`config.mk`:
```
export PLATFORM = asap7
export DESIGN_NAME = bcd_to_bin_seq_flat
export DESIGN_NICKNAME = d
export VERILOG_FILES = /design/src/rtl/lab_bcd_pkg.sv /design/src/rtl/bcd_to_bin_seq_if.sv /design/src/rtl/bcd_digit_sub3.sv /design/src/rtl/bcd_to_bin_seq.sv /design/src/flat_wrapper.sv
export SDC_FILE = /design/constraint.sdc
export NUM_CORES = 1
export LEC_CHECK = 0
export BUFFER_PORTS_ARGS = -buffer_cell BUFx2_ASAP7_75t_R
export CORE_ASPECT_RATIO = 0.75
export CORE_MARGIN = 1.2
export CORE_UTILIZATION = 30
export CORNER = TC
export DETAILED_ROUTE_END_ITERATION = 8
export HOLD_SLACK_MARGIN = 2.0
export PLACE_DENSITY = 0.56
export SLEW_MARGIN = 20
export SYNTH_ARGS = -nofsm -noshare
export SYNTH_HDL_FRONTEND = slang
export SYNTH_SLANG_ARGS = --single-unit
```
`constraint.sdc`:
```
# times in ps, capacitances in fF
create_clock -name clk -period 620 [get_ports clk]
set_input_delay 62 -clock clk [delete_from_list [all_inputs] [get_ports clk]]
set_output_delay 62 -clock clk [all_outputs]
set_load 0.5 [all_outputs]
```
`src/rtl/lab_bcd_pkg.sv`:
```
// lab_bcd_pkg: shared types and constants for the sequential BCD-to-binary converter.
// Rev 1.0
`default_nettype none

package lab_bcd_pkg;

  typedef enum logic [1:0] {
    IDLE  = 2'd0,
    SHIFT = 2'd1,
    DONE  = 2'd2
  } state_t;

  localparam logic [3:0] BCD_MAX_DIGIT = 4'd9;
  localparam logic [3:0] CORR          = 4'd3;
  localparam logic [3:0] CORR_THRESH   = 4'd8;

  // Minimum binary width able to hold 10**ndigits - 1.
  function automatic int bin_width(input int ndigits);
    longint v;
    v = 1;
    for (int i = 0; i < ndigits; i++) begin
      v = v * 10;
    end
    return $clog2(v);
  endfunction

endpackage

`default_nettype wire

```
`src/rtl/bcd_to_bin_seq_if.sv`:
```
// bcd_to_bin_seq_if: start/done handshake and data bus of the BCD-to-binary converter.
// Rev 1.0
`default_nettype none

interface bcd_to_bin_seq_if #(
  parameter int NDIGITS = 2,
  parameter int BIN_W   = 7
);
  logic                   start;
  logic [4*NDIGITS-1:0]   bcd_in;
  logic                   busy;
  logic                   done;
  logic [BIN_W-1:0]       bin_out;
  logic                   err;

  modport master (output start, bcd_in, input busy, done, bin_out, err);
  modport slave  (input start, bcd_in, output busy, done, bin_out, err);
endinterface

`default_nettype wire

```
`src/rtl/bcd_digit_sub3.sv`:
```
// bcd_digit_sub3: per-digit correction for reverse double-dabble (d>=8 ? d-3 : d).
// Rev 1.0
`default_nettype none

module bcd_digit_sub3
  import lab_bcd_pkg::*;
(
  input  wire logic [3:0] d_i,
  output logic      [3:0] d_o
);

  assign d_o = (d_i >= CORR_THRESH) ? (d_i - CORR) : d_i;

endmodule

`default_nettype wire

```
`src/rtl/bcd_to_bin_seq.sv`:
```
// bcd_to_bin_seq: sequential BCD-to-binary converter, one bit per clock, start/done handshake.
// Rev 1.0 -- optional digit-range check enabled by defining BCD2BIN_ERRCHK_EN.
`default_nettype none

module bcd_to_bin_seq
  import lab_bcd_pkg::*;
#(
  parameter int NDIGITS = 2,
  parameter int BIN_W   = bin_width(NDIGITS)
) (
  input  wire logic         clk,
  input  wire logic         rst_n,
  bcd_to_bin_seq_if.slave   bus
);

  localparam int SW    = 4 * NDIGITS;
  localparam int CNT_W = $clog2(SW);
  localparam logic [CNT_W-1:0] CNT_LAST = CNT_W'(SW - 1);

  state_t             state_q, state_d;
  logic [SW-1:0]      s_q, s_d;
  logic [SW-1:0]      b_q, b_d;
  logic [SW-1:0]      s_shr;
  logic [SW-1:0]      s_cor;
  logic [CNT_W-1:0]   cnt_q, cnt_d;
  logic [BIN_W-1:0]   bin_q, bin_d;
  logic [BIN_W-1:0]   res;
  logic               done_q, done_d;

  // ---------------- FSM: state register ----------------
  always_ff @(posedge clk or negedge rst_n) begin
    if (!rst_n) begin
      state_q <= IDLE;
    end else begin
      state_q <= state_d;
    end
  end

  // ---------------- FSM: next state ----------------
  always_comb begin
    state_d = state_q;
    case (state_q)
      IDLE:    if (bus.start) state_d = SHIFT;
      SHIFT:   if (cnt_q == CNT_LAST) state_d = DONE;
      DONE:    state_d = IDLE;
      default: state_d = IDLE;
    endcase
  end

  // ---------------- FSM: outputs ----------------
  always_comb begin
    bus.busy = (state_q != IDLE);
  end

  assign bus.done    = done_q;
  assign bus.bin_out = bin_q;

  // Shift the digit register right, then pull each digit back into BCD range.
  assign s_shr = s_q >> 1;

  for (genvar i = 0; i < NDIGITS; i++) begin : g_digit
    bcd_digit_sub3 u_sub3 (
      .d_i (s_shr[4*i +: 4]),
      .d_o (s_cor[4*i +: 4])
    );
  end

  // The accumulator holds the full value after SW shifts; fit it to BIN_W.
  if (BIN_W <= SW) begin : g_res_trunc
    assign res = b_q[BIN_W-1:0];
  end else begin : g_res_ext
    assign res = {{(BIN_W - SW){1'b0}}, b_q};
  end

  always_comb begin
    s_d    = s_q;
    b_d    = b_q;
    cnt_d  = cnt_q;
    bin_d  = bin_q;
    done_d = 1'b0;
    case (state_q)
      IDLE: begin
        if (bus.start) begin
          s_d   = bus.bcd_in;
          b_d   = '0;
          cnt_d = '0;
        end
      end
      SHIFT: begin
        s_d   = s_cor;
        b_d   = {s_q[0], b_q[SW-1:1]};
        cnt_d = cnt_q + CNT_W'(1);
      end
      DONE: begin
        bin_d  = res;
        done_d = 1'b1;
      end
      default: ;
    endcase
  end

  always_ff @(posedge clk or negedge rst_n) begin
    if (!rst_n) begin
      s_q    <= '0;
      b_q    <= '0;
      cnt_q  <= '0;
      bin_q  <= '0;
      done_q <= 1'b0;
    end else begin
      s_q    <= s_d;
      b_q    <= b_d;
      cnt_q  <= cnt_d;
      bin_q  <= bin_d;
      done_q <= done_d;
    end
  end

`ifdef BCD2BIN_ERRCHK_EN
  logic digit_bad;
  logic errp_q, errp_d;
  logic err_q, err_d;

  always_comb begin
    digit_bad = 1'b0;
    for (int i = 0; i < NDIGITS; i++) begin
      if (bus.bcd_in[4*i +: 4] > BCD_MAX_DIGIT) digit_bad = 1'b1;
    end
  end

  // Flag is captured at accept and published together with bin_out.
  always_comb begin
    errp_d = errp_q;
    err_d  = err_q;
    if ((state_q == IDLE) && bus.start) errp_d = digit_bad;
    if (state_q == DONE) err_d = errp_q;
  end

  always_ff @(posedge clk or negedge rst_n) begin
    if (!rst_n) begin
      errp_q <= 1'b0;
      err_q  <= 1'b0;
    end else begin
      errp_q <= errp_d;
      err_q  <= err_d;
    end
  end

  assign bus.err = err_q;
`else
  assign bus.err = 1'b0;
`endif

endmodule

`default_nettype wire

```
`src/flat_wrapper.sv`:
```
// flat-port wrapper written by rule: the top's interface ports become plain ports
module bcd_to_bin_seq_flat import lab_bcd_pkg::*;
#(
  parameter int NDIGITS = 2,
  parameter int BIN_W   = bin_width(NDIGITS)
)
  (clk, rst_n, bus_start, bus_bcd_in, bus_busy, bus_done, bus_bin_out, bus_err);
  bcd_to_bin_seq_if #(.NDIGITS(NDIGITS), .BIN_W(BIN_W)) bus_i ();
  input  wire logic clk;
  input  wire logic rst_n;
  input wire logic [$bits(bus_i.start)-1:0] bus_start;
  input wire logic [$bits(bus_i.bcd_in)-1:0] bus_bcd_in;
  output wire logic [$bits(bus_i.busy)-1:0] bus_busy;
  output wire logic [$bits(bus_i.done)-1:0] bus_done;
  output wire logic [$bits(bus_i.bin_out)-1:0] bus_bin_out;
  output wire logic [$bits(bus_i.err)-1:0] bus_err;
  assign bus_i.start = bus_start;
  assign bus_i.bcd_in = bus_bcd_in;
  assign bus_busy = bus_i.busy;
  assign bus_done = bus_i.done;
  assign bus_bin_out = bus_i.bin_out;
  assign bus_err = bus_i.err;
  bcd_to_bin_seq #(.NDIGITS(NDIGITS), .BIN_W(BIN_W)) u_core (.clk(clk), .rst_n(rst_n), .bus(bus_i));
endmodule
```
==> run metrics, run 1 <==
status finished clean; Via-to-Cell Ratio 5.61; share of post-route cells with drive strength above 1 30.2%; Hold Buf Count CTS 0; Worst-Margin Slew 127 ps; Num CTS Buffers 5; Max-cap violations 0; DP Area 24.0 sq um; # rows 26; Req. time, crit path 558 ps; Overall Global Routing Usage 3.93%; vias in the first global route 1135; Clock Skew 4.65 ps; flop2flop setup slack 342 ps; width of the die 12.0 um; RR Startpoint u_core.state_q[0]; busiest layer in global routing M2; drc violations 0; Final min period 279 ps; Achievable Freq 3.58 GHz; Ys Warns 1; GR Overflow Total 0; DR WL/cell 1.45 um; routability congestion estimate 0.486; Synth Register Bits 29; final setup vio count 0; reg2reg path depth 4; distinct cell type count after synthesis 33; cell accounting for the most synthesized area DFFASRHQNx1; Worst VDD drop 0.00204 V; DR pass1 iterations 3; crit path launch type flop; commonest cells in the netlist DFFASRHQNx1, INVx1, OA21x2; largest net degree at the start of global routing 30; fin crit share 45.0%; Synth Flop Type DFFASRHQNx1; Critical Path AT 217 ps; pre-CTS setup slack 342 ps; DR vias 1296; Critical Path Source u_core.state_q[0]; layout net count 189; Tightest Hold Check Type in2async; first-iteration detailed-routing DRC count 56; most frequent cell after synthesis DFFASRHQNx1; first-pass GRT wire length 554 um; Root Driver BUFx2; Synth top area share 53.4%; power per cell area 10500 nW/um^2; Die Ht 9.57 um; Initial Util 30.9%; port bufs 19; core area 66.7 sq um; cts repair resizes 0; fin worst setup slack 341 ps; detailed placer's ending HPWL 241 um; Worst-path clk slew 32 ps; post-CTS setup buffers 0; CP Max Fanout 14; I/O Pins 21; Syn-to-layout area delta 19.8%; unrepaired setup endpoints after global routing false; max-slew violation count 0; # clock sinks 29; Mapped Cells 130; post-layout instance area 24.7 sq um; Die ar. 115 sq um; Antenna Nets Post-Route 0; CTS H-tree lvls 2; setup_tns 0 ps; M3 Resource Use GR 6.08%; main area contributors after synthesis DFFASRHQNx1, OA21x2, OAI22x1, INVx1, NAND2x1; CTS tree done; Cell Area, Synth 20.6 sq um; kind of critical path reg2out; asr flop ratio synth 100%; M2 Track Usage GR 9.65%; crit path capture type output pin; register area share after synthesis 53.4%; Max-slew headroom 60.4%; # diodes 0; Pleak 0.0146 uW; GR Layer Usage M4 2.62%; Syn Area/Cell 0.158 sq um; WL final 336 um; r2r endpoint u_core.s_q[4]; CTS max path bufs 2; final hold vios 0; Worst-Skew Late Latency 51 ps
-- kinds of logic after synthesis --
group                     share of synthesized area [%]
xor gates and xnor gates                           1.56
other                                             0.425
and+or+nand+nor                                    11.4
DFF                                                53.4
AOI/OAI and AO/OA                                  23.9
buffers and inverters                              9.35
-- cell type report --
class,instances,area [sq um]
clock buffer,6,0.569
clock inverter,2,0.146
fill,344,42.0
inverter,24,1.17
multi-input combinational,69,7.58
sequential,29,11.0
tap,52,1.52
tie,30,1.31
timing repair buffer,19,1.39
-- placed cells by master (no fill, tap or decap) --
| cell | netlist | layout |
|---|---|---|
| DFFASRHQNx1 | 29 | 29 |
| TIEHIx1 | 1 | 29 |
| BUFx2 | 2 | 24 |
| INVx1 | 22 | 22 |
| OA21x2 | 12 | 12 |
| NAND2x1 | 10 | 10 |
| OAI22x1 | 8 | 8 |
| OR3x1 | 4 | 4 |
| OA211x2 | 4 | 4 |
| AOI21x1 | 4 | 4 |
| AO21x1 | 4 | 4 |
| AO22x1 | 4 | 4 |
| AND2x2 | 3 | 3 |
| OR4x1 | 2 | 2 |
| OAI21x1 | 2 | 2 |
| AO32x1 | 2 | 2 |
| INVx3 | 0 | 2 |
| INVx8 | 1 | 1 |
| AND2x4 | 1 | 1 |
| AO21x2 | 1 | 1 |
| INVx2 | 1 | 1 |
| OR2x2 | 1 | 1 |
| NAND2x2 | 1 | 1 |
| NOR2x1 | 1 | 1 |
| XOR2x2 | 1 | 1 |
| AND3x1 | 1 | 1 |
| XNOR2x2 | 1 | 1 |
| AND4x1 | 1 | 1 |
| AO221x1 | 1 | 1 |
| TIELOx1 | 1 | 1 |
| BUFx10 | 0 | 1 |
-- critical path: stages, from the launching register on --
cell         delay [ps]
DFFASRHQNx1         109
NAND2x1              33
BUFx2                24
-- per-stage QoR --
step	util [%]	hold slack, ps	total power [uW]	std cells
2_1_floorplan	-	40.8	211	158
3_3_place_gp	35.9	58.6	225	223
3_5_place_dp	35.9	58.0	225	223
4_1_cts	37.0	27.8	262	231
5_1_grt	37.0	27.8	272	231
6_report	37.0	26.7	260	231
-- sequential cells by signal, summed over array words and instances (netlist names) --
| register | cells |
|---|---|
| u_core.b_q | 8 |
| u_core.bus.bin_out | 7 |
| u_core.bus.done | 1 |
| u_core.cnt_q | 3 |
| u_core.s_q | 8 |
| u_core.state_q | 2 |
-- worst max-delay path by stage --
| stage | to | slack [ps] | cells past startpoint |
|---|---|---|---|
| after floorplan | u_core.s_q[4] | 413 | 4 |
| final | bus_busy | 341 | 2 |
| after global placement | u_core.s_q[4] | 344 | 4 |
| after detailed placement | u_core.s_q[4] | 342 | 4 |
| after global routing | bus_busy | 332 | 2 |
| after CTS | bus_busy | 339 | 2 |
-- layer usage --
metal,up-vias,wire length (um),share of wire (%)
M7,-,0,0
M6,0,0,0
M5,0,6,1.8
M4,11,40,12
M3,57,141,42
M2,730,147,44
M1,498,-,-
-- power breakdown --
| part | switching (uW) | internal, uW |
|---|---|---|
| Sequential | 27.3 | 85.1 |
| Clock | 21.0 | 16.2 |
| Combinational | 50.4 | 59.4 |
Power figures use the tool's default switching activity.
==> run 2: changes to the inputs <==
==> constraint.sdc (replaced) <==
# times in ps, capacitances in fF
create_clock -name clk -period 270 [get_ports clk]
set_input_delay 27 -clock clk [delete_from_list [all_inputs] [get_ports clk]]
set_output_delay 27 -clock clk [all_outputs]
set_load 0.5 [all_outputs]
==> run 2 against run 1 <==
  * Flip-flop and latch count is the same
  * Cell area rose by 1.2%
  * Combinational power up 150%
  * Power grew 130%
  * Count of clock-buffer cells in the layout up 1
  * Wire length up 3.9%
  * Final cell count is 1.7% higher
==> run metrics, run 2 (synthesis gave the netlist of run 1 again) <==
Initial Util 30.9% (unchanged); Die Ht 9.57 um (unchanged); post-CTS setup buffers 0 (unchanged); post-layout instance area 25.0 sq um (+1.2%); Hold Buf Count CTS 1 (+1); Worst-Margin Slew 128 ps (+1.60 ps); width of the die 12.0 um (unchanged); largest net degree at the start of global routing 30 (unchanged); cts repair resizes 0 (unchanged); DR pass1 iterations 2 (-1); Antenna Nets Post-Route 0 (unchanged); first-iteration detailed-routing DRC count 46 (-18%); Pint 374 uW (+130%); crit-path cells BUFx3, NAND2x1, BUFx2; Worst-Skew Late Latency 50 ps (about the same); DR vias 1333 (+2.9%); # clock sinks 29 (unchanged); Num CTS Buffers 5 (unchanged); final hold vios 0 (unchanged); routability congestion estimate 0.501 (+3.1%); Worst-path clk slew 30 ps (-2 ps); detailed placer's ending HPWL 245 um (+1.6%); layout net count 193 (+2.1%); final setup vio count 0 (unchanged); Tightest Hold Check Type in2async; Max-slew headroom 59.9% (-0.50 points); crit path capture type output pin; port bufs 19 (unchanged); Pleak 0.0151 uW (+3.3%); DR WL/cell 1.49 um (+2.1%); CTS H-tree lvls 2 (unchanged); GR Overflow Total 0 (unchanged); WL final 349 um (+3.9%); switch share 37.6% (-0.42 points); # diodes 0 (unchanged); power per cell area 24000 nW/um^2 (+130%); I/O Pins 21 (unchanged); fin crit share 89.8%; Clock Skew 4.00 ps (-0.654 ps); Overall Global Routing Usage 4.02% (+0.083 points); Via-to-Cell Ratio 5.67 (+1.1%); crit path launch type flop; CP Max Fanout 6 (-8); Root Driver BUFx2; vias in the first global route 1142 (+0.62%); first-pass GRT wire length 565 um (+2.0%); status finished clean; setup_tns 0 ps (unchanged); # rows 26 (unchanged); Sequential Power Share 41.4% (-1.9 points); CTS max path bufs 2 (unchanged); RR Startpoint u_core.state_q[1]; drc violations 0 (unchanged); kind of critical path reg2out; Largest stage delay, worst path 95 ps (-14 ps); unrepaired setup endpoints after global routing false; most frequent cells in the layout DFFASRHQNx1, TIEHIx1, BUFx2, INVx1, OA21x2; Max-cap violations 0 (unchanged); core area 66.7 sq um (unchanged); worst hold slack 8.55 ps (-18.2 ps); Final min period 243 ps; DP Area 24.2 sq um (+1.1%); total net switching power 226 uW (+130%); Critical Path Source u_core.state_q[1]; combinational power share 45.1% (+2.8 points); Achievable Freq 4.12 GHz; CTS tree done; Max stage delay cell, worst path DFFASRHQNx1; Critical Path AT 216 ps (about the same); Clock Power Share 13.5% (-0.8 points); max-slew violation count 0 (unchanged); Die ar. 115 sq um (unchanged); Req. time, crit path 243 ps (-315 ps); Worst VDD drop 0.00469 V (+130%); Syn-to-layout area delta 21.3%; share of post-route cells with drive strength above 1 31.7% (+1.5 points)
==> run 2: path summary, 6_finish.rpt <==
path	endpoint	slack (ps)	cells past startpoint
setup / recovery	bus_busy	27	3
hold / removal	u_core.bus.bin_out[1]	9	2
setup reg to reg	u_core.s_q[3]	44	4
hold reg to reg	u_core.b_q[7]	54	1
max in group asynchronous	u_core.s_q[5]	230	2
min in group clk	u_core.s_q[1]	11	3
==> run 2: area by class of cell <==
| cell class | instances | area (sq um) |
|---|---|---|
| clock buffer | 7 | 0.612 |
| tap | 52 | 1.52 |
| timing repair buffer | 23 | 1.72 |
| clock inverter | 1 | 0.0729 |
| tie | 30 | 1.31 |
| inverter | 24 | 1.17 |
| multi-input combinational | 69 | 7.58 |
| fill | 342 | 41.7 |
| sequential | 29 | 11.0 |
==> run 2: power by group through the flow <==
stage	Combinational, uW	Clock, uW	Sequential (uW)
finish	270	81.1	248
CTS	273	82.8	249
global placement	271	0	253
floorplan	241	0	243
global route	288	87.3	253
detailed placement	273	0	253
==> run 2: per-layer routing <==
layer	share of wire [%]	track usage, %	wire length (um)	vias up
M5	1.7	1.16	6	0
M4	10	2.41	35	9
M3	43	6.36	151	58
M1	-	-	-	506
M2	44	9.98	155	760
M6	0	0	0	0
M7	0	0	0	-
==> run 2: stage by stage <==
step / std cells / utilization (%) / setup WS (ps) / power [uW]
finish: 235 / 37.4 / 27.5 / 600
global route: 235 / 37.4 / 19.1 / 628
CTS: 235 / 37.4 / 25.4 / 605
detailed placement: 226 / 36.3 / 47.9 / 525
global placement: 226 / 36.3 / 50.3 / 524
floorplan: 158 / - / 62.8 / 484
==> run 2: critical path, delay by kind of cell (launching register included) <==
kind	cells	cell delay, ps
flip-flops	1	95
buffers and inverters	2	58
AND/OR/NAND/NOR	1	12
==> run 3: changes to the inputs <==
--- a/config.mk
+++ b/config.mk
@@ -6,13 +6,15 @@
 export NUM_CORES = 1
 export LEC_CHECK = 0
 export BUFFER_PORTS_ARGS = -buffer_cell BUFx2_ASAP7_75t_R
+export CELL_PAD_IN_SITES_DETAIL_PLACEMENT = 1
+export CELL_PAD_IN_SITES_GLOBAL_PLACEMENT = 1
 export CORE_ASPECT_RATIO = 0.75
 export CORE_MARGIN = 1.2
 export CORE_UTILIZATION = 30
 export CORNER = TC
 export DETAILED_ROUTE_END_ITERATION = 8
 export HOLD_SLACK_MARGIN = 2.0
-export PLACE_DENSITY = 0.56
+export PLACE_DENSITY = 0.64
 export SLEW_MARGIN = 20
 export SYNTH_ARGS = -nofsm -noshare
 export SYNTH_HDL_FRONTEND = slang
==> run 3 against run 2 <==
  * Register-to-register slack lost 6 ps
  * Wire length grew 7.7%
  * Sequential share of layout area shrank 0.41 points
  * Final cell count is the same
  * Cell area grew 0.93%
  * Global-route usage grew 0.34 points
  * Count of clock-buffer cells in the layout grew 1
  * Critical path depth grew 1
  * Sequential power is essentially flat
  * Critical path type is now reg2reg
==> run metrics, run 3 (synthesis gave the netlist of run 1 again) <==
Max-cap violations 0 (unchanged); Die Ht 9.57 um (unchanged); width of the die 12.0 um (unchanged); CP Max Fanout 9 (+3); Worst-path clk slew 30 ps (about the same); Worst VDD drop 0.00442 V (-5.8%); power per cell area 24900 nW/um^2 (+3.6%); Antenna Nets Post-Route 0 (unchanged); Critical Path AT 267 ps (+51 ps); Cell Count Post-Placement 226 (unchanged); Worst-Margin Slew 130 ps (+1.27 ps); pre-CTS setup slack 43.1 ps (-4.83 ps); post-layout instance area 25.2 sq um (+0.93%); Hold Buf Count CTS 1 (unchanged); DR pass1 iterations 3 (+1); share of post-route cells with drive strength above 1 31.7% (unchanged); Worst-Skew Late Latency 50 ps (about the same); reg2reg path depth 4 (unchanged); Overall Global Routing Usage 4.35% (+0.34 points); Num CTS Buffers 5 (unchanged); switch share 36.7% (-0.91 points); Pint 397 uW (+6.1%); total net switching power 230 uW (+2.0%); DP Area 24.2 sq um (unchanged); Achievable Freq 4.30 GHz (+4.2%); Largest stage delay, worst path 100 ps (+5 ps); fin crit share 86.2% (-3.7 points); setup_tns 0 ps (unchanged); DR WL/cell 1.60 um (+7.7%); DR WL M4 15 um (-57%); # rows 26 (unchanged); Clock Skew 4.62 ps (+0.622 ps); routability congestion estimate 0.555 (+11%); most frequent cells in the layout DFFASRHQNx1, TIEHIx1, BUFx2, INVx1, OA21x2; Max Used Layer M5; # clock sinks 29 (unchanged); Req. time, crit path 304 ps (+61 ps); Max stage delay cell, worst path DFFASRHQNx1; vias in the first global route 1350 (+18%); port bufs 19 (unchanged); core area 66.7 sq um (unchanged); largest net degree at the start of global routing 30 (unchanged); crit path capture type flop; Sequential Power Share 39.9% (-1.5 points); drc violations 0 (unchanged); final setup vio count 0 (unchanged); Pleak 0.0155 uW (+2.7%); I/O Pins 21 (unchanged); unrepaired setup endpoints after global routing false; Max-slew headroom 59.5% (-0.40 points); kind of critical path reg2reg; Tightest Hold Check Type in2async; Via-to-Cell Ratio 5.87 (+3.5%); Root Driver BUFx2; Clock Power Share 16.4% (+2.9 points); WL final 376 um (+7.7%); GR Overflow Total 0 (unchanged); CTS tree done; # diodes 0 (unchanged); max-slew violation count 0 (unchanged); cts repair resizes 0 (unchanged); Syn-to-layout area delta 22.5%; crit path launch type flop; post-CTS setup buffers 0 (unchanged); M3 wire length 188 um (+25%); final hold vios 0 (unchanged); first-pass GRT wire length 623 um (+10%); fin worst setup slack 37.3 ps (+9.86 ps); CTS H-tree lvls 2 (unchanged); combinational power share 43.7% (-1.4 points); fin cells 235 (unchanged); overall power 627 uW (+4.5%); M2 Wirelength 152 um (-1.9%); crit-path cells BUFx3, NAND2x2, OA211x2, NOR2x1; Initial Util 30.9% (unchanged); Die ar. 115 sq um (unchanged); status finished clean; layout net count 193 (unchanged); DR vias 1379 (+3.5%); detailed placer's ending HPWL 285 um (+17%); first-iteration detailed-routing DRC count 57 (+24%); CTS max path bufs 2 (unchanged); Final min period 233 ps (-9.86 ps)
## run 3: worst max-delay path, delay by kind of cell, from the launching register on
family	cells	cell delay, ps
buf+inv	1	37
flops	1	100
compound gates	1	42
simple gates	2	35
## run 3: final cells by class
| cell class | count | area, sq um |
|---|---|---|
| Fill cell | 393 | 41.5 |
| Sequential cell | 29 | 11.0 |
| Multi-Input combinational cell | 69 | 7.58 |
| Timing Repair Buffer | 23 | 1.72 |
| Tap cell | 52 | 1.52 |
| Tie cell | 30 | 1.31 |
| Inverter | 24 | 1.17 |
| Clock buffer | 8 | 0.919 |
## run 3: metal layers
layer / vias up / GRT usage, %
M2: 802 / 9.47
M6: 0 / 0
M4: 24 / 1.29
M1: 506 / -
M5: 0 / 1.76
M3: 47 / 8.69
M7: - / 0
## run 3: power by group through the flow
stage	Combinational, uW	Sequential, uW	Clock (uW)
after floorplan	241	243	0
final	274	250	103
after global routing	290	255	109
after CTS	276	251	104
after detailed placement	275	255	0
after global placement	272	254	0
## run 3: path summary, 6_finish.rpt
| kind | startpoint | endpoint | slack [ps] |
|---|---|---|---|
| min | rst_n | u_core.s_q[2] | 7 |
| max reg2reg | u_core.state_q[1] | u_core.s_q[3] | 37 |
| max in group asynchronous | rst_n | u_core.b_q[1] | 228 |
| min reg2reg | u_core.s_q[6] | u_core.s_q[6] | 57 |
| min in group clk | bus_bcd_in[1] | u_core.s_q[1] | 9 |
| max | u_core.state_q[1] | u_core.s_q[3] | 37 |
## run 3: per-stage QoR
step           hold WS [ps]  utilization, %
6_report               7.44            37.8
5_1_grt                5.63            37.8
4_1_cts                7.98            37.8
3_5_place_dp           53.7            36.3
3_3_place_gp           53.3            36.3
2_1_floorplan          5.84               -
